$ cat src/rtl/idct_8_mac_if.sv
// idct_8_mac_if: coefficient fetch port and sample output stream of the 8-point IDCT
interface idct_8_mac_if #(
    parameter int COEF_WIDTH = 12,
    parameter int OUT_WIDTH  = 8
);
    logic [2:0]                   fetch_addr;
    logic signed [COEF_WIDTH-1:0] fetch_data;
    logic                         fetch_clk;
    logic                         out_valid;
    logic                         out_ready;
    logic [2:0]                   out_index;
    logic [OUT_WIDTH-1:0]         out_data;

    modport master (
        output fetch_addr, fetch_clk, out_valid, out_index, out_data,
        input  fetch_data, out_ready
    );

    modport slave (
        input  fetch_addr, fetch_clk, out_valid, out_index, out_data,
        output fetch_data, out_ready
    );
endinterface

$ cat src/rtl/idct_8_mac.sv
// idct_8_mac: sequential 8-point IDCT, one MAC per cycle; IDCT_LEVEL_SHIFT_EN selects unsigned level-shifted output
module idct_8_mac #(
    parameter int COEF_WIDTH = 12,
    parameter int OUT_WIDTH  = 8
) (
    input  logic       clock,
    input  logic       reset,
    input  logic       start,
    output logic       busy,
    output logic       done,
    idct_8_mac_if.master bus
);
    typedef enum logic [2:0] {IDLE, MAC, FINISH, OUT, DONE} state_t;

`ifdef IDCT_LEVEL_SHIFT_EN
    localparam logic signed [31:0] OFS = 32'(2 ** (OUT_WIDTH - 1));
    localparam logic signed [31:0] LO  = 32'sd0;
    localparam logic signed [31:0] HI  = 32'(2 ** OUT_WIDTH - 1);
`else
    localparam logic signed [31:0] OFS = 32'sd0;
    localparam logic signed [31:0] LO  = -32'(2 ** (OUT_WIDTH - 1));
    localparam logic signed [31:0] HI  = 32'(2 ** (OUT_WIDTH - 1) - 1);
`endif

    state_t             state;
    logic [2:0]         n;
    logic [2:0]         k;
    logic signed [31:0] acc;
    logic signed [9:0]  b;
    logic signed [31:0] prod;
    logic signed [31:0] y;
    logic signed [31:0] ys;
    logic [OUT_WIDTH-1:0] sat;

    function automatic logic signed [9:0] cos_tab(input logic [4:0] m);
        case (m)
            5'd0:    return 10'sd128;
            5'd1:    return 10'sd126;
            5'd2:    return 10'sd118;
            5'd3:    return 10'sd106;
            5'd4:    return 10'sd91;
            5'd5:    return 10'sd71;
            5'd6:    return 10'sd49;
            5'd7:    return 10'sd25;
            default: return 10'sd0;
        endcase
    endfunction

    // 128*cos(m*pi/16) folded onto the first quadrant; the DC column uses 256/(2*sqrt(2)) = 91
    function automatic logic signed [9:0] basis(input logic [2:0] nn, input logic [2:0] kk);
        logic [4:0]        m;
        logic [4:0]        f;
        logic signed [9:0] t;
        m = {1'b0, nn, 1'b1} * {2'b0, kk};
        f = (m > 5'd16) ? 5'd0 - m : m;
        t = cos_tab(f > 5'd8 ? 5'd16 - f : f);
        return (kk == 3'd0) ? 10'sd91 : (f > 5'd8 ? -t : t);
    endfunction

    // FINISH folds the last returned coefficient into the rounded result combinationally
    assign b    = basis(n, state == FINISH ? 3'd7 : k - 3'd1);
    assign prod = 32'(bus.fetch_data) * 32'(b);
    assign y    = (acc + prod + 32'sd128) >>> 8;
    assign ys   = y + OFS;
    assign sat  = OUT_WIDTH'(ys < LO ? LO : (ys > HI ? HI : ys));

    assign bus.fetch_clk  = clock;
    assign bus.fetch_addr = k;

    // Control FSM: fetch/accumulate per sample, round and saturate, then hand off over the stream
    always_ff @(posedge clock or posedge reset) begin
        if (reset) begin
            state         <= IDLE;
            busy          <= 1'b0;
            done          <= 1'b0;
            n             <= 3'd0;
            k             <= 3'd0;
            acc           <= 32'sd0;
            bus.out_valid <= 1'b0;
            bus.out_index <= 3'd0;
            bus.out_data  <= '0;
        end else begin
            done <= 1'b0;
            case (state)
                IDLE: if (start) begin
                    state <= MAC;
                    busy  <= 1'b1;
                    n     <= 3'd0;
                    k     <= 3'd0;
                    acc   <= 32'sd0;
                end
                MAC: begin
                    if (k != 3'd0) acc <= acc + prod;
                    if (k == 3'd7) state <= FINISH;
                    else k <= k + 3'd1;
                end
                FINISH: begin
                    bus.out_data  <= sat;
                    bus.out_index <= n;
                    bus.out_valid <= 1'b1;
                    state         <= OUT;
                end
                OUT: if (bus.out_ready) begin
                    bus.out_valid <= 1'b0;
                    k             <= 3'd0;
                    acc           <= 32'sd0;
                    if (n == 3'd7) begin
                        state <= DONE;
                        busy  <= 1'b0;
                        done  <= 1'b1;
                    end else begin
                        n     <= n + 3'd1;
                        state <= MAC;
                    end
                end
                DONE: state <= IDLE;
                default: state <= IDLE;
            endcase
        end
    end
endmodule

$ cat src/flat_wrapper.sv
// flat-port wrapper written by rule: the top's interface ports become plain ports
module idct_8_mac_flat 
#(
    parameter int COEF_WIDTH = 12,
    parameter int OUT_WIDTH  = 8
)
  (clock, reset, start, busy, done, bus_fetch_addr, bus_fetch_clk, bus_out_valid, bus_out_index, bus_out_data, bus_fetch_data, bus_out_ready);
  idct_8_mac_if #(.COEF_WIDTH(COEF_WIDTH), .OUT_WIDTH(OUT_WIDTH)) bus_i ();
  input  logic clock;
  input  logic reset;
  input  logic start;
  output logic busy;
  output logic done;
  output wire logic [$bits(bus_i.fetch_addr)-1:0] bus_fetch_addr;
  output wire logic [$bits(bus_i.fetch_clk)-1:0] bus_fetch_clk;
  output wire logic [$bits(bus_i.out_valid)-1:0] bus_out_valid;
  output wire logic [$bits(bus_i.out_index)-1:0] bus_out_index;
  output wire logic [$bits(bus_i.out_data)-1:0] bus_out_data;
  input wire logic [$bits(bus_i.fetch_data)-1:0] bus_fetch_data;
  input wire logic [$bits(bus_i.out_ready)-1:0] bus_out_ready;
  assign bus_fetch_addr = bus_i.fetch_addr;
  assign bus_fetch_clk = bus_i.fetch_clk;
  assign bus_out_valid = bus_i.out_valid;
  assign bus_out_index = bus_i.out_index;
  assign bus_out_data = bus_i.out_data;
  assign bus_i.fetch_data = bus_fetch_data;
  assign bus_i.out_ready = bus_out_ready;
  idct_8_mac #(.COEF_WIDTH(COEF_WIDTH), .OUT_WIDTH(OUT_WIDTH)) u_core (.clock(clock), .reset(reset), .start(start), .busy(busy), .done(done), .bus(bus_i));
endmodule
$ cat config.mk
export PLATFORM = asap7
export DESIGN_NAME = idct_8_mac_flat
export DESIGN_NICKNAME = d
export VERILOG_FILES = /design/src/rtl/idct_8_mac_if.sv /design/src/rtl/idct_8_mac.sv /design/src/flat_wrapper.sv
export SDC_FILE = /design/constraint.sdc
export NUM_CORES = 1
export LEC_CHECK = 0
export CAP_MARGIN = 20
export CELL_PAD_IN_SITES_DETAIL_PLACEMENT = 1
export CELL_PAD_IN_SITES_GLOBAL_PLACEMENT = 1
export CORE_UTILIZATION = 32
export CORNER = TC
export CTS_CLUSTER_SIZE = 16
export DETAILED_ROUTE_END_ITERATION = 10
export DONT_BUFFER_PORTS = 1
export PLACE_DENSITY = 0.59
export SLEW_MARGIN = 40
export SYNTH_ARGS = -nofsm -noshare
export SYNTH_HDL_FRONTEND = slang
export SYNTH_SLANG_ARGS = --single-unit
export TNS_END_PERCENT = 100
$ cat constraint.sdc
# times in ps, capacitances in fF
create_clock -name clock -period 2690 [get_ports clock]
set_clock_uncertainty 5 [all_clocks]
set_input_delay 134.5 -clock clock [delete_from_list [all_inputs] [get_ports clock]]
set_output_delay 134.5 -clock clock [all_outputs]
set_load 2 [all_outputs]
$ cat asap7_excerpts/config.mk
# Some lines of asap7/config.mk
# The design's config.mk overrides what is set with ?=.
export DONT_USE_CELLS          = *x1p*_ASAP7* *xp*_ASAP7*
export DONT_USE_CELLS          += SDF* ICG*
export IO_PLACER_H             ?= M4
export IO_PLACER_V             ?= M5
export MIN_ROUTING_LAYER       ?= M2
export MIN_CLK_ROUTING_LAYER   ?= M4
export MAX_ROUTING_LAYER       ?= M7
$ cat asap7_excerpts/tech.lef
# Some lines of asap7/lef/asap7_tech_1x_201209.lef
LAYER M2
  TYPE ROUTING ;
  DIRECTION HORIZONTAL ;
  WIDTH 0.018 ;
  PITCH 0.045 0.036 ;
END M2
LAYER M3
  TYPE ROUTING ;
  DIRECTION VERTICAL ;
  PITCH 0.036 ;
  WIDTH 0.018 ;
END M3
LAYER M4
  TYPE ROUTING ;
  DIRECTION HORIZONTAL ;
  PITCH 0.048 ;
  WIDTH 0.024 ;
END M4
LAYER M5
  TYPE ROUTING ;
  DIRECTION VERTICAL ;
  PITCH 0.048 ;
  WIDTH 0.024 ;
END M5
LAYER M6
  TYPE ROUTING ;
  DIRECTION HORIZONTAL ;
  PITCH 0.064 ;
  WIDTH 0.032 ;
END M6
LAYER M7
  TYPE ROUTING ;
  DIRECTION VERTICAL ;
  PITCH 0.064 ;
  WIDTH 0.032 ;
  TYPE ROUTING ;
  DIRECTION VERTICAL ;
END M7
# Some lines of asap7/lef/asap7sc7p5t_28_R_1x_220121a.lef
SITE asap7sc7p5t
  CLASS CORE ;
  SIZE 0.054 BY 0.270 ;
END asap7sc7p5t
$ cat asap7_excerpts/setRC.tcl
# Some lines of asap7/setRC.tcl
# kohm/um and fF/um, for estimates until the routed wires are extracted.
set_layer_rc -layer M2 -resistance 4.62311E-02 -capacitance 1.84542E-01
set_layer_rc -layer M3 -resistance 3.63251E-02 -capacitance 1.53955E-01
set_layer_rc -layer M4 -resistance 2.03083E-02 -capacitance 1.89434E-01
set_layer_rc -layer M5 -resistance 1.93005E-02 -capacitance 1.71593E-01
set_layer_rc -layer M6 -resistance 1.18619E-02 -capacitance 1.76146E-01
set_layer_rc -layer M7 -resistance 1.25311E-02 -capacitance 1.47030E-01
set_wire_rc -signal -resistance 3.23151E-02 -capacitance 1.73323E-01
set_wire_rc -clock -resistance 5.13971E-02 -capacitance 1.44549E-01
$ cat asap7_excerpts/cells.lib
/* Excerpt of the cell library that the flow read, with its values unchanged. Cells: for some kinds
   of gate, the type with the most total area after synthesis of the first run. The tables are
   samples, cut to their first index points. All files have the units and conditions of the first.
   Other cells, attributes and tables are omitted. */
/* asap7/lib/NLDM/asap7sc7p5t_INVBUF_RVT_TT_nldm_220122.lib.gz */
library (asap7sc7p5t_INVBUF_RVT_TT_nldm_211120) {
  delay_model : table_lookup;
  capacitive_load_unit (1,ff);
  leakage_power_unit : "1pW";
  time_unit : "1ps";
  voltage_unit : "1V";
  nom_temperature : 25;
  nom_voltage : 0.7;
  operating_conditions (PVT_0P7V_25C) {
    process : 1;
    temperature : 25;
    voltage : 0.7;
  }
  cell (INVx1_ASAP7_75t_R) {
    area : 0.04374;
    leakage_power () {
      value : 51.1588;
    }
    pin (Y) {
      direction : output;
      function : "!A";
    }
    pin (A) {
      direction : input;
      capacitance : 0.619928;
      rise_capacitance : 0.619928;
      fall_capacitance : 0.619647;
    }
  }
}
/* asap7/lib/NLDM/asap7sc7p5t_SEQ_RVT_TT_nldm_220123.lib */
library (asap7sc7p5t_SEQ_RVT_TT_nldm_220123) {
  power_lut_template (passive_power_template_7x1) {
    variable_1 : input_transition_time;
  }
  cell (DFFASRHQNx1_ASAP7_75t_R) {
    area : 0.37908;
    leakage_power () {
      value : 288.555;
    }
    pin (QN) {
      direction : output;
      function : "IQN";
    }
    pin (CLK) {
      direction : input;
      capacitance : 0.462899;
      rise_capacitance : 0.462899;
      fall_capacitance : 0.461096;
      internal_power () {
        when : "(!D * !RESETN * !SETN * !QN)";
        rise_power (passive_power_template_7x1) {
          index_1 ("5, 10");
          values ( \
            "0.267014, 0.264108" \
          );
        }
      }
    }
    pin (D) {
      direction : input;
      capacitance : 0.561679;
      rise_capacitance : 0.561679;
      fall_capacitance : 0.558755;
    }
    pin (RESETN) {
      direction : input;
      capacitance : 0.73979;
      rise_capacitance : 0.73979;
      fall_capacitance : 0.737324;
    }
    pin (SETN) {
      direction : input;
      capacitance : 1.07945;
      rise_capacitance : 1.07724;
      fall_capacitance : 1.07945;
    }
    ff (IQN,IQNN) {
      clear : "!SETN";
      clocked_on : "CLK";
      next_state : "!D";
      preset : "!RESETN";
    }
  }
}
/* asap7/lib/NLDM/asap7sc7p5t_SIMPLE_RVT_TT_nldm_211120.lib.gz */
library (asap7sc7p5t_SIMPLE_RVT_TT_nldm_211120) {
  power_lut_template (power_template_7x7_x1) {
    variable_1 : input_transition_time;
    variable_2 : total_output_net_capacitance;
  }
  cell (AND2x2_ASAP7_75t_R) {
    area : 0.08748;
    leakage_power () {
      value : 149.786;
    }
    pin (Y) {
      direction : output;
      function : "(A * B)";
    }
    pin (A) {
      direction : input;
      capacitance : 0.483326;
      rise_capacitance : 0.483326;
      fall_capacitance : 0.470103;
    }
    pin (B) {
      direction : input;
      capacitance : 0.526322;
      rise_capacitance : 0.526025;
      fall_capacitance : 0.526322;
    }
  }
  cell (FAx1_ASAP7_75t_R) {
    area : 0.20412;
    leakage_power () {
      value : 212.189;
    }
    pin (CON) {
      direction : output;
      function : "(!A * !B) + (!A * !CI) + (!B * !CI)";
      internal_power () {
        related_pin : "CI";
        when : "(!A * B)";
        rise_power (power_template_7x7_x1) {
          index_1 ("5, 10, 20");
          index_2 ("0.72, 1.44, 2.88");
          values ( \
            "0.210659, 0.211477, 0.212252", \
            "0.209169, 0.209889, 0.210842", \
            "0.204622, 0.206806, 0.208157" \
          );
        }
      }
    }
    pin (SN) {
      direction : output;
      function : "(A * B * !CI) + (A * !B * CI) + (!A * B * CI) + (!A * !B * !CI)";
    }
    pin (A) {
      direction : input;
      capacitance : 1.82696;
      rise_capacitance : 1.82329;
      fall_capacitance : 1.82696;
    }
    pin (B) {
      direction : input;
      capacitance : 1.99671;
      rise_capacitance : 1.99586;
      fall_capacitance : 1.99671;
    }
    pin (CI) {
      direction : input;
      capacitance : 1.49446;
      rise_capacitance : 1.4923;
      fall_capacitance : 1.49446;
    }
  }
  cell (XNOR2x2_ASAP7_75t_R) {
    area : 0.16038;
    leakage_power () {
      value : 236.537;
    }
    pin (Y) {
      direction : output;
      function : "(A * B) + (!A * !B)";
    }
    pin (A) {
      direction : input;
      capacitance : 0.972655;
      rise_capacitance : 0.968393;
      fall_capacitance : 0.972655;
    }
    pin (B) {
      direction : input;
      capacitance : 0.940348;
      rise_capacitance : 0.940348;
      fall_capacitance : 0.83577;
    }
  }
}
# --- The excerpt's cells in the synthesized netlist of the first run ---
synth_cells_by_type:
  columns: ["lib_cell", "n", "total_area_um2"]
  rows:
  - ["DFFASRHQNx1", 55, 20.849]
  - ["FAx1", 90, 18.371]
  - ["XNOR2x2", 86, 13.793]
  - ["AND2x2", 114, 9.973]
  - ["INVx1", 196, 8.573]
  - ["types not in the excerpt (47)", 761, 82.537]
  - ["all cells", 1302, 154.096]

==> results.rst, run 1 <==
.. list-table::
   :header-rows: 1

   * - Metric
     - Value
   * - Critical-path cell with the highest stage delay
     - DFFASRHQNx1_ASAP7_75t_R
   * - Yosys synthesis warning count
     - 1
   * - Initial cell density of the core
     - 32.62%
   * - Setup repair after global routing missed its margin
     - false
   * - DRT iter0 DRCs
     - 252
   * - Reg clk slew, reported paths
     - 22 ps
   * - Row count
     - 80
   * - Simple-gate share of the synthesized area
     - 27.34%
   * - CP endpoint kind
     - flip-flop
   * - GRT Residual Overflow
     - 0
   * - Die Ht
     - 23.94 µm
   * - Number of instances resized during post-cts repair
     - 0
   * - IO buf count
     - 0
   * - Cell types occupying the most area after synthesis
     - DFFASRHQNx1_ASAP7_75t_R, FAx1_ASAP7_75t_R, XNOR2x2_ASAP7_75t_R
   * - Clock insertion delay at the later pin of the skew report
     - 55 ps
   * - Biggest area consumer among synthesized cells
     - DFFASRHQNx1_ASAP7_75t_R
   * - Via density per instance
     - 7.708
   * - Post-synthesis share of cell area spent on full adders, half adders and majority gates
     - 14.39%
   * - Post-CTS Hold Fix Bufs
     - 0
   * - Area Overhead vs Synth
     - 2.999%
   * - RePlAce Congestion
     - 0.5437
   * - Clock tree from TritonCTS
     - done
   * - Clock H-tree levels
     - 2
   * - Routed length on M2
     - 1.551 mm
   * - Top-count cell post-synth
     - INVx1_ASAP7_75t_R
   * - Routed vias
     - 11340
   * - Setup crit start kind
     - flip-flop
   * - Critical Path Max Stage Delay
     - 102 ps
   * - Relative slew margins
     - 46.59%
   * - Compound-Gate Fraction of Synth Area
     - 22.53%
   * - Synth Register Bits
     - 55
   * - GRT Overall Usage
     - 7.523%
   * - Number of failing setup endpoints in the final timing report
     - 0
   * - Routed wl M4
     - 185 µm
   * - Data required time at the worst endpoint
     - 2722 ps
   * - Critical path destination
     - u_core.bus.out_data[7]
   * - Combinational family with the most area after synthesis
     - simple AND/OR/NAND/NOR gates
   * - Area inside the core boundary
     - 472.4 µm²
   * - Count of inserted antenna diode cells
     - 0
   * - Worst path arrival time
     - 2132 ps
   * - # placed instances
     - 1455
   * - Most used flip-flop cell after synthesis
     - DFFASRHQNx1_ASAP7_75t_R
   * - Via count of the first global-routing pass
     - 10420
   * - Maxcap violations
     - 0
   * - Clock buffer count from CTS
     - 5
   * - Post-route clock period utilization
     - 78.09%
   * - Critical path origin
     - u_core.state[1]
   * - Most frequent cells after synthesis
     - INVx1_ASAP7_75t_R, AND2x2_ASAP7_75t_R, FAx1_ASAP7_75t_R
   * - Filler-free cell count of the finished design
     - 1471
   * - Status
     - complete, no violations
   * - Worst min-delay path class
     - flip-flop to flip-flop
   * - Library cell used as clock root buffer
     - BUFx8_ASAP7_75t_R
   * - Worst reg2reg path depth
     - 49
   * - Worst Setup Slack, final
     - 589.5 ps
   * - Total Die Area
     - 573.3 µm²
   * - Routed wire length on M3
     - 1.829 mm
   * - HPWL Detailed
     - 2.912 mm
   * - Syn_area_per_cell
     - 0.1184 µm²
   * - Worst setup slack after placement
     - 548.8 ps
   * - Fraction of synthesized cell area in xor and xnor cells
     - 13.16%
   * - Hold Violations, Final
     - 0
   * - Hold Worst Slack
     - 53.34 ps
   * - Crit path max fanout
     - 17
   * - Number of nets with antenna violations after routing
     - 0
   * - Aggregate negative setup slack
     - 0 ps
   * - Worst r2r src
     - u_core.state[1]
   * - Maximum number of pins on one net before global-route repair
     - 56
   * - Sequential cell area
     - 20.85 µm²
   * - Maximum root-to-sink buffer count
     - 2
   * - Post-layout minimum cycle time
     - 2101 ps
   * - Setup slack of the most critical reg-to-reg path
     - 589 ps
   * - Netlist Area Pre-Place
     - 154.1 µm²
   * - Share of flip-flops with an asynchronous set or reset
     - 100.0%
   * - Proportion of layout cells with a drive suffix above 1
     - 31.73%
   * - Area fraction of the dominant cell type after synthesis
     - 13.53%
   * - Global-route wire length before repair
     - 5.685 mm
   * - Total number of clock tree sinks
     - 55
   * - Slew at the pin closest to its max-slew limit
     - 170.9 ps
   * - Count of different cell masters after synthesis
     - 52
   * - Maximum clock frequency
     - 0.4761 GHz
   * - Synthesized instance count
     - 1302
   * - Sequential element share of the synthesized area
     - 13.53%
   * - Classification of the worst setup path
     - flip-flop to flip-flop
   * - Fill cell total of the finished layout
     - 2762
   * - Avg WL per Cell
     - 2.450 µm
   * - Post-CTS setup buffer count
     - 0
   * - Area used by multi-input combinational logic
     - 119.3 µm²
   * - Die width
     - 23.94 µm
   * - DRC Markers
     - 0
   * - Aggregate routed wire length
     - 3.604 mm
   * - Final net count
     - 1416
   * - Number of slew-limit violations in the final report
     - 0
   * - Endpoint of the worst register-to-register path
     - u_core.bus.out_data[7]
   * - Number of ports placed on the die boundary
     - 34
   * - First-pass DRT Iterations
     - 4
## layout by cell type (no fill, tap or decap), types with 22 or more instances in the layout
| master | count |
|---|---|
| FAx1_ASAP7_75t_R | 90 |
| OAI21x1_ASAP7_75t_R | 45 |
| AO21x1_ASAP7_75t_R | 61 |
| TIEHIx1_ASAP7_75t_R | 55 |
| OR3x1_ASAP7_75t_R | 73 |
| AOI21x1_ASAP7_75t_R | 24 |
| NOR2x1_ASAP7_75t_R | 55 |
| OA21x2_ASAP7_75t_R | 42 |
| NAND2x1_ASAP7_75t_R | 52 |
| XNOR2x2_ASAP7_75t_R | 86 |
| OA211x2_ASAP7_75t_R | 31 |
| DFFASRHQNx1_ASAP7_75t_R | 55 |
| AND3x1_ASAP7_75t_R | 54 |
| AND2x2_ASAP7_75t_R | 114 |
| XOR2x2_ASAP7_75t_R | 35 |
| OR2x2_ASAP7_75t_R | 28 |
| INVx1_ASAP7_75t_R | 195 |
| MAJx2_ASAP7_75t_R | 29 |
| AND4x1_ASAP7_75t_R | 22 |
## cell families after synthesis
logic type      count (synthesis)
simple gates                  452
fa+ha+maj                     119
compound gates                284
other cells                     1
flops                          55
xor+xnor                      126
buf+inv                       265
## per-stage QoR
stage,instance area [µm²],util [%]
6_report,158.7,33.60
4_1_cts,157.6,33.36
3_3_place_gp,156.1,33.05
2_1_floorplan,156.5,-
5_1_grt,158.7,33.60
3_5_place_dp,156.4,33.12
## how the worst min path moves through the flow
stage,from,endpoint,slack (ps),cells past startpoint
6_report,u_core.acc[19],u_core.acc[19],53,1
5_1_grt,u_core.acc[19],u_core.acc[19],56,1
4_1_cts,u_core.acc[19],u_core.acc[19],53,1
3_5_place_dp,u_core.acc[19],u_core.acc[19],53,1
3_3_place_gp,u_core.acc[19],u_core.acc[19],54,1
2_1_floorplan,u_core.busy,u_core.busy,50,1
## routing by layer
layer  part of all wire, %  track usage, %  vias to the layer above
M7                       0               0                        -
M5                     1.1          0.8401                        2
M3                      51           15.54                      411
M4                     5.1           1.164                       38
M1                       -               -                     4155
M2                      43           18.82                     6732
M6                       0               0                        0
## cell type report
| class | instances | area share (%) |
|---|---|---|
| tap | 160 | 2.940 |
| clock buffer | 5 | 0.5512 |
| multi-input combinational | 981 | 75.17 |
| timing repair buffer | 15 | 1.056 |
| sequential | 55 | 13.14 |
| tie | 55 | 1.516 |
| inverter | 197 | 5.447 |
| clock inverter | 3 | 0.1837 |
## worst max-delay path, delay by kind of cell, from the launching register on
kind                     cells  cell delay (ps)
AND/OR/NAND/NOR             19              694
adder cells (fa/ha/maj)      7              460
buffers and inverters       13              381
AO/OA/AOI/OAI                6              270
XOR/XNOR                     4              147
flip-flops                   1              102
## flip-flops by register name, summed over array words and instances (netlist names)
register,cells
u_core.acc,32
u_core.bus.fetch_addr,3
u_core.bus.out_data,8
u_core.bus.out_index,3
u_core.bus.out_valid,1
u_core.busy,1
u_core.done,1
u_core.n,3
u_core.state,3
Power of run 1 is left out: the tool's default activity adds up to more than one toggle a clock period on the data nets, which glitch-free logic cannot reach.
==> run 2, diff against run 1 <==
--- a/config.mk
+++ b/config.mk
@@ -13,7 +13,7 @@
 export CTS_CLUSTER_SIZE = 16
 export DETAILED_ROUTE_END_ITERATION = 10
 export DONT_BUFFER_PORTS = 1
-export PLACE_DENSITY = 0.59
+export PLACE_DENSITY = 0.61
 export SLEW_MARGIN = 40
 export SYNTH_ARGS = -nofsm -noshare
 export SYNTH_HDL_FRONTEND = slang
==> constraint.sdc (replaced) <==
# times in ps, capacitances in fF
create_clock -name clock -period 1742 [get_ports clock]
set_clock_uncertainty 5 [all_clocks]
set_input_delay 87.1 -clock clock [delete_from_list [all_inputs] [get_ports clock]]
set_output_delay 87.1 -clock clock [all_outputs]
set_load 2 [all_outputs]
==> run 2 against run 1 <==
Effect of this change:
- wire length rose by 1.1%
- design area grew 2.4%
- setup slack worse by 530 ps
==> results.rst, run 2 (synthesis gave the netlist of run 1 again) <==
.. list-table::
   :header-rows: 1

   * - Metric
     - Value
   * - Status
     - complete, no violations
   * - Proportion of layout cells with a drive suffix above 1
     - 34.07% (+2.3 points)
   * - Endpoint of the worst register-to-register path
     - u_core.bus.out_data[7]
   * - Sequential cell area
     - 20.85 µm² (unchanged)
   * - DRC Markers
     - 0 (unchanged)
   * - Endpoint with the worst hold slack
     - u_core.done
   * - Area used by multi-input combinational logic
     - 119.4 µm² (about the same)
   * - CP endpoint kind
     - flip-flop
   * - Worst Hold Launch
     - bus_out_ready
   * - Registers with the most flip-flops
     - u_core.acc (32), u_core.bus.out_data (8)
   * - Top library cells by usage in the layout, fill and taps aside
     - INVx1_ASAP7_75t_R, AND2x2_ASAP7_75t_R, FAx1_ASAP7_75t_R
   * - Maximum clock frequency
     - 0.5946 GHz (+25%)
   * - Row count
     - 80 (unchanged)
   * - Worst path arrival time
     - 1712 ps (-421 ps)
   * - Slew at the pin closest to its max-slew limit
     - 182.9 ps (+12.04 ps)
   * - Register containing the most flip-flops in the final layout
     - u_core.acc
   * - Critical-path cell with the highest stage delay
     - DFFASRHQNx1_ASAP7_75t_R
   * - Library cell used as clock root buffer
     - BUFx8_ASAP7_75t_R
   * - Total number of clock tree sinks
     - 55 (unchanged)
   * - Maximum number of pins on one net before global-route repair
     - 56 (unchanged)
   * - Via density per instance
     - 7.486 (-2.9%)
   * - Post-route clock period utilization
     - 96.54% (+18 points)
   * - Clock insertion delay at the later pin of the skew report
     - 53 ps (-2 ps)
   * - Maxcap violations
     - 0 (unchanged)
   * - Worst reg2reg path depth
     - 50 (+2.0%)
   * - Routed wire length on M3
     - 1.880 mm (+2.8%)
   * - IO buf count
     - 0 (unchanged)
   * - DRT iter0 DRCs
     - 332 (+32%)
   * - Final net count
     - 1455 (+2.8%)
   * - Die width
     - 23.94 µm (unchanged)
   * - Via count of the first global-routing pass
     - 10790 (+3.5%)
   * - Crit path buffers/inverters
     - 8 (-5)
   * - Relative slew margins
     - 42.83% (-3.8 points)
   * - Most repeated library cell on the critical path
     - FAx1_ASAP7_75t_R
   * - HPWL Detailed
     - 2.976 mm (+2.2%)
   * - Filler-free cell count of the finished design
     - 1510 (+2.7%)
   * - # placed instances
     - 1475 (+1.4%)
   * - Max FFs per register
     - 32 (unchanged)
   * - GRT Overall Usage
     - 7.598% (+0.075 points)
   * - Hold Worst Slack
     - 28.16 ps (-25.19 ps)
   * - Number of nets with antenna violations after routing
     - 0 (unchanged)
   * - Routed vias
     - 11300 (-0.30%)
   * - Reg clk slew, reported paths
     - 20 ps (-2 ps)
   * - Clock tree from TritonCTS
     - done
   * - Clock H-tree levels
     - 2 (unchanged)
   * - GRT Residual Overflow
     - 0 (unchanged)
   * - RePlAce Congestion
     - 0.5388 (-0.90%)
   * - Clock buffer count from CTS
     - 5 (unchanged)
   * - Number of ports placed on the die boundary
     - 34 (unchanged)
   * - Aggregate negative setup slack
     - 0 ps (unchanged)
   * - Most frequent standard cell in the layout excluding fill and tap cells
     - INVx1_ASAP7_75t_R
   * - Setup slack of the most critical reg-to-reg path
     - 60 ps (-529 ps)
   * - Avg WL per Cell
     - 2.414 µm (-1.5%)
   * - Global-route wire length before repair
     - 5.773 mm (+1.5%)
   * - Maximum root-to-sink buffer count
     - 2 (unchanged)
   * - Number of slew-limit violations in the final report
     - 0 (unchanged)
   * - Number of failing setup endpoints in the final timing report
     - 0 (unchanged)
   * - Area inside the core boundary
     - 472.4 µm² (unchanged)
   * - Worst r2r src
     - u_core.bus.fetch_addr[1]
   * - Setup repair after global routing missed its margin
     - false
   * - Aggregate routed wire length
     - 3.645 mm (+1.1%)
   * - Area Overhead vs Synth
     - 5.441%
   * - Total Die Area
     - 573.3 µm² (unchanged)
   * - Count of inserted antenna diode cells
     - 0 (unchanged)
   * - First-pass DRT Iterations
     - 4 (unchanged)
   * - Crit path max fanout
     - 8 (-9)
   * - Classification of the worst setup path
     - flip-flop to flip-flop
   * - Worst min-delay path class
     - primary input to flip-flop
   * - Post-layout minimum cycle time
     - 1682 ps (-418.8 ps)
   * - Setup crit start kind
     - flip-flop
   * - Hold-critical path depth
     - 1 (unchanged)
   * - Fill cell total of the finished layout
     - 2831 (+2.5%)
   * - Data required time at the worst endpoint
     - 1772 ps (-950 ps)
   * - Hold Violations, Final
     - 0 (unchanged)
   * - Die Ht
     - 23.94 µm (unchanged)
   * - Routed wl M4
     - 203 µm (+9.7%)
   * - Post-CTS Hold Fix Bufs
     - 0 (unchanged)
   * - Critical Path Max Stage Delay
     - 74 ps (-28 ps)
   * - Routed length on M2
     - 1.517 mm (-2.2%)
   * - Top cell family by delay on the critical path
     - simple AND/OR/NAND/NOR gates
   * - Initial cell density of the core
     - 32.62% (unchanged)
[run 2: how the worst max path moves through the flow]
| stage | start | endpoint | cells past startpoint |
|---|---|---|---|
| after floorplan | u_core.bus.fetch_addr[0] | u_core.bus.out_data[7] | 53 |
| after global placement | u_core.state[2] | u_core.bus.out_data[7] | 45 |
| after detailed placement | u_core.state[2] | u_core.bus.out_data[7] | 45 |
| after CTS | u_core.bus.fetch_addr[0] | u_core.bus.out_data[7] | 49 |
| after global routing | u_core.bus.fetch_addr[0] | u_core.bus.out_data[7] | 49 |
| final | u_core.bus.fetch_addr[1] | u_core.bus.out_data[7] | 50 |
[run 2: layout make-up]
type | instances | share of cell area, %
flip-flops and latches | 55 | 12.83
clock inverters | 2 | 0.08973
tie cells | 55 | 1.481
repair buffers | 54 | 3.320
well taps | 160 | 2.871
inverters | 197 | 5.321
multi-input cells | 981 | 73.50
clock buffers | 6 | 0.5833
[run 2: metal layers]
metal / part of all wire (%) / global-route usage (%)
M4: 5.6 / 1.430
M6: 0 / 0
M5: 1.2 / 0.7437
M3: 52 / 16.04
M2: 42 / 18.46
M7: 0 / 0
[run 2: through the flow]
step | instance area (µm²) | setup slack (ps) | utilization [%]
floorplan | 156.5 | 8.996 | -
global placement | 158.1 | -34.25 | 33.47
detailed placement | 158.5 | -65.37 | 33.55
CTS | 160.5 | 4.093 | 33.97
global route | 162.5 | 1.680 | 34.40
finish | 162.5 | 60.23 | 34.40
[run 2: timing repair]
action,CTS,global route
setup endpoints to repair,8,8
gates resized for setup,1,4
pin swaps,7,14
setup buffers,10,15
cloned,0,0
[run 2: worst reg2reg max path: cells and delay by family, from the launching register on]
| kind | cells | stage delay [ps] |
|---|---|---|
| DFF | 1 | 74 |
| buffers and inverters | 8 | 160 |
| AOI/OAI and AO/OA | 12 | 376 |
| and+or+nand+nor | 16 | 527 |
| adders and majority gates | 8 | 282 |
| xor gates and xnor gates | 6 | 240 |
Power of run 2 is left out for the same reason.
==> run 3, diff against run 2 <==
--- a/config.mk
+++ b/config.mk
@@ -8,6 +8,7 @@
 export CAP_MARGIN = 20
 export CELL_PAD_IN_SITES_DETAIL_PLACEMENT = 1
 export CELL_PAD_IN_SITES_GLOBAL_PLACEMENT = 1
+export CORE_MARGIN = 2.5
 export CORE_UTILIZATION = 32
 export CORNER = TC
 export CTS_CLUSTER_SIZE = 16
==> constraint.sdc (replaced) <==
# times in ps, capacitances in fF
create_clock -name clock -period 1742 [get_ports clock]
set_clock_uncertainty 5 [all_clocks]
set_input_delay 174.2 -clock clock [delete_from_list [all_inputs] [get_ports clock]]
set_output_delay 174.2 -clock clock [all_outputs]
set_load 2 [all_outputs]
==> run 3 against run 2 <==
Effect of this change:
- global-route usage fell by 1.7 points
- via count grew 0.11%
- hold slack gained 24 ps
- critical path depth grew 1
- utilization is 0.096 points lower
- final cell count decreased by 0.26%
- non-clock buffer count shrank 3
- flip-flop and latch count stayed put
==> results.rst, run 3 (synthesis gave the netlist of run 1 again) <==
.. list-table::
   :header-rows: 1

   * - Metric
     - Value
   * - Die Ht
     - 26.94 µm (+13%)
   * - Clock H-tree levels
     - 2 (unchanged)
   * - Fill cell total of the finished layout
     - 2756 (-2.6%)
   * - DRT iter0 DRCs
     - 236 (-29%)
   * - Global-route wire length before repair
     - 5.763 mm (-0.17%)
   * - Number of slew-limit violations in the final report
     - 0 (unchanged)
   * - Max FFs per register
     - 32 (unchanged)
   * - Total number of clock tree sinks
     - 55 (unchanged)
   * - Maximum clock frequency
     - 0.5953 GHz (+0.11%)
   * - Setup crit start kind
     - flip-flop
   * - Clock buffer count from CTS
     - 5 (unchanged)
   * - Data required time at the worst endpoint
     - 1772 ps (about the same)
   * - Most frequent standard cell in the layout excluding fill and tap cells
     - INVx1_ASAP7_75t_R
   * - Number of nets with antenna violations after routing
     - 0 (unchanged)
   * - Critical Path Max Stage Delay
     - 65 ps (-9 ps)
   * - Hold Violations, Final
     - 0 (unchanged)
   * - Register containing the most flip-flops in the final layout
     - u_core.acc
   * - Crit path buffers/inverters
     - 8 (unchanged)
   * - Crit path max fanout
     - 13 (+5)
   * - Classification of the worst setup path
     - flip-flop to flip-flop
   * - GRT Residual Overflow
     - 0 (unchanged)
   * - Proportion of layout cells with a drive suffix above 1
     - 33.80% (-0.27 points)
   * - Area of all placed cells without fillers
     - 162.0 µm² (-0.28%)
   * - Critical-path cell with the highest stage delay
     - DFFASRHQNx1_ASAP7_75t_R
   * - DRC Markers
     - 0 (unchanged)
   * - Worst path arrival time
     - 1710 ps (-2 ps)
   * - Relative slew margins
     - 43.82% (+0.98 points)
   * - Post-route clock period utilization
     - 96.43% (-0.11 points)
   * - Aggregate routed wire length
     - 3.646 mm (about the same)
   * - Core utilization of the finished layout
     - 34.30% (-0.096 points)
   * - Registers with the most flip-flops
     - u_core.acc (32), u_core.bus.out_data (8)
   * - Setup slack of the most critical reg-to-reg path
     - 62 ps (+2 ps)
   * - Highest signal layer in the routed design
     - M5
   * - Placed instance area
     - 159.0 µm² (+0.29%)
   * - Routed length on M2
     - 1.518 mm (about the same)
   * - Reg clk slew, reported paths
     - 21 ps (about the same)
   * - Routed wl M4
     - 210 µm (+3.4%)
   * - Clock tree from TritonCTS
     - done
   * - HPWL Detailed
     - 3.007 mm (+1.0%)
   * - Maximum root-to-sink buffer count
     - 2 (unchanged)
   * - Worst min-delay path class
     - flip-flop to flip-flop
   * - Die width
     - 26.94 µm (+13%)
   * - IO buf count
     - 0 (unchanged)
   * - Area Overhead vs Synth
     - 5.147%
   * - Final net count
     - 1452 (-0.21%)
   * - Number of failing setup endpoints in the final timing report
     - 0 (unchanged)
   * - Post-CTS Hold Fix Bufs
     - 0 (unchanged)
   * - Post-layout minimum cycle time
     - 1680 ps (-1.882 ps)
   * - GRT Overall Usage
     - 5.916% (-1.7 points)
   * - RePlAce Congestion
     - 0.5566 (+3.3%)
   * - Avg WL per Cell
     - 2.421 µm (+0.29%)
   * - Top cell family by delay on the critical path
     - simple AND/OR/NAND/NOR gates
   * - Total Die Area
     - 726.0 µm² (+27%)
   * - Area inside the core boundary
     - 472.4 µm² (unchanged)
   * - Slew at the pin closest to its max-slew limit
     - 179.8 ps (-3.149 ps)
   * - Area used by multi-input combinational logic
     - 119.4 µm² (about the same)
   * - Maximum number of pins on one net before global-route repair
     - 56 (unchanged)
   * - Via count of the first global-routing pass
     - 10740 (-0.42%)
   * - Initial cell density of the core
     - 32.62% (unchanged)
   * - Number of ports placed on the die boundary
     - 34 (unchanged)
   * - Status
     - complete, no violations
   * - First-pass DRT Iterations
     - 4 (unchanged)
   * - Maxcap violations
     - 0 (unchanged)
   * - Library cell used as clock root buffer
     - BUFx8_ASAP7_75t_R
   * - Routed wire length on M3
     - 1.870 mm (-0.53%)
   * - Clock insertion delay at the later pin of the skew report
     - 54 ps (about the same)
   * - Routed vias
     - 11320 (+0.11%)
   * - Top library cells by usage in the layout, fill and taps aside
     - INVx1_ASAP7_75t_R, AND2x2_ASAP7_75t_R, FAx1_ASAP7_75t_R
   * - Sequential cell area
     - 20.85 µm² (unchanged)
   * - Via density per instance
     - 7.514 (+0.37%)
   * - Most repeated library cell on the critical path
     - FAx1_ASAP7_75t_R
   * - Count of inserted antenna diode cells
     - 0 (unchanged)
   * - CP endpoint kind
     - flip-flop
   * - Row count
     - 80 (unchanged)
-- run 3: what timing repair did --
item	CTS	global route
endpoints found under the setup margin	8	8
pin swaps	4	14
setup buffers	4	11
gates cloned	0	0
gates resized for setup	2	2
-- run 3: worst paths after layout --
| kind | from | end | cells after the start |
|---|---|---|---|
| worst max-delay path | u_core.bus.fetch_addr[0] | u_core.bus.out_data[7] | 51 |
| worst min register to register | u_core.busy | u_core.busy | 1 |
| max in group asynchronous | reset | u_core.state[0] | 4 |
| worst max register to register | u_core.bus.fetch_addr[0] | u_core.bus.out_data[7] | 51 |
| worst min-delay path | u_core.busy | u_core.busy | 1 |
| min in group asynchronous | reset | u_core.acc[23] | 2 |
-- run 3: per-layer routing --
metal | GRT usage (%) | vias up
M7 | 0 | -
M6 | 0 | 0
M5 | 0.5610 | 0
M4 | 1.167 | 53
M3 | 12.54 | 399
M2 | 14.13 | 6640
M1 | - | 4224
-- run 3: area by class of cell --
cell class                 instances  area share, %
tap                              160          2.880
inverter                         197          5.336
multi-input combinational        981          73.70
sequential                        55          12.87
clock inverter                     2        0.09898
timing repair buffer              51          3.095
tie                               55          1.485
clock buffer                       5         0.5399
-- run 3: through the flow --
stage	TNS, ps	setup slack (ps)	hold slack [ps]	std cells
floorplan	0	8.996	50.23	1356
global placement	-16.45	-16.45	52.32	1479
detailed placement	-182.7	-39.67	52.76	1482
CTS	0	5.863	52.35	1493
global route	-4.609	-4.609	54.56	1506
finish	0	62.12	51.80	1506
Power of run 3 is left out for the same reason.
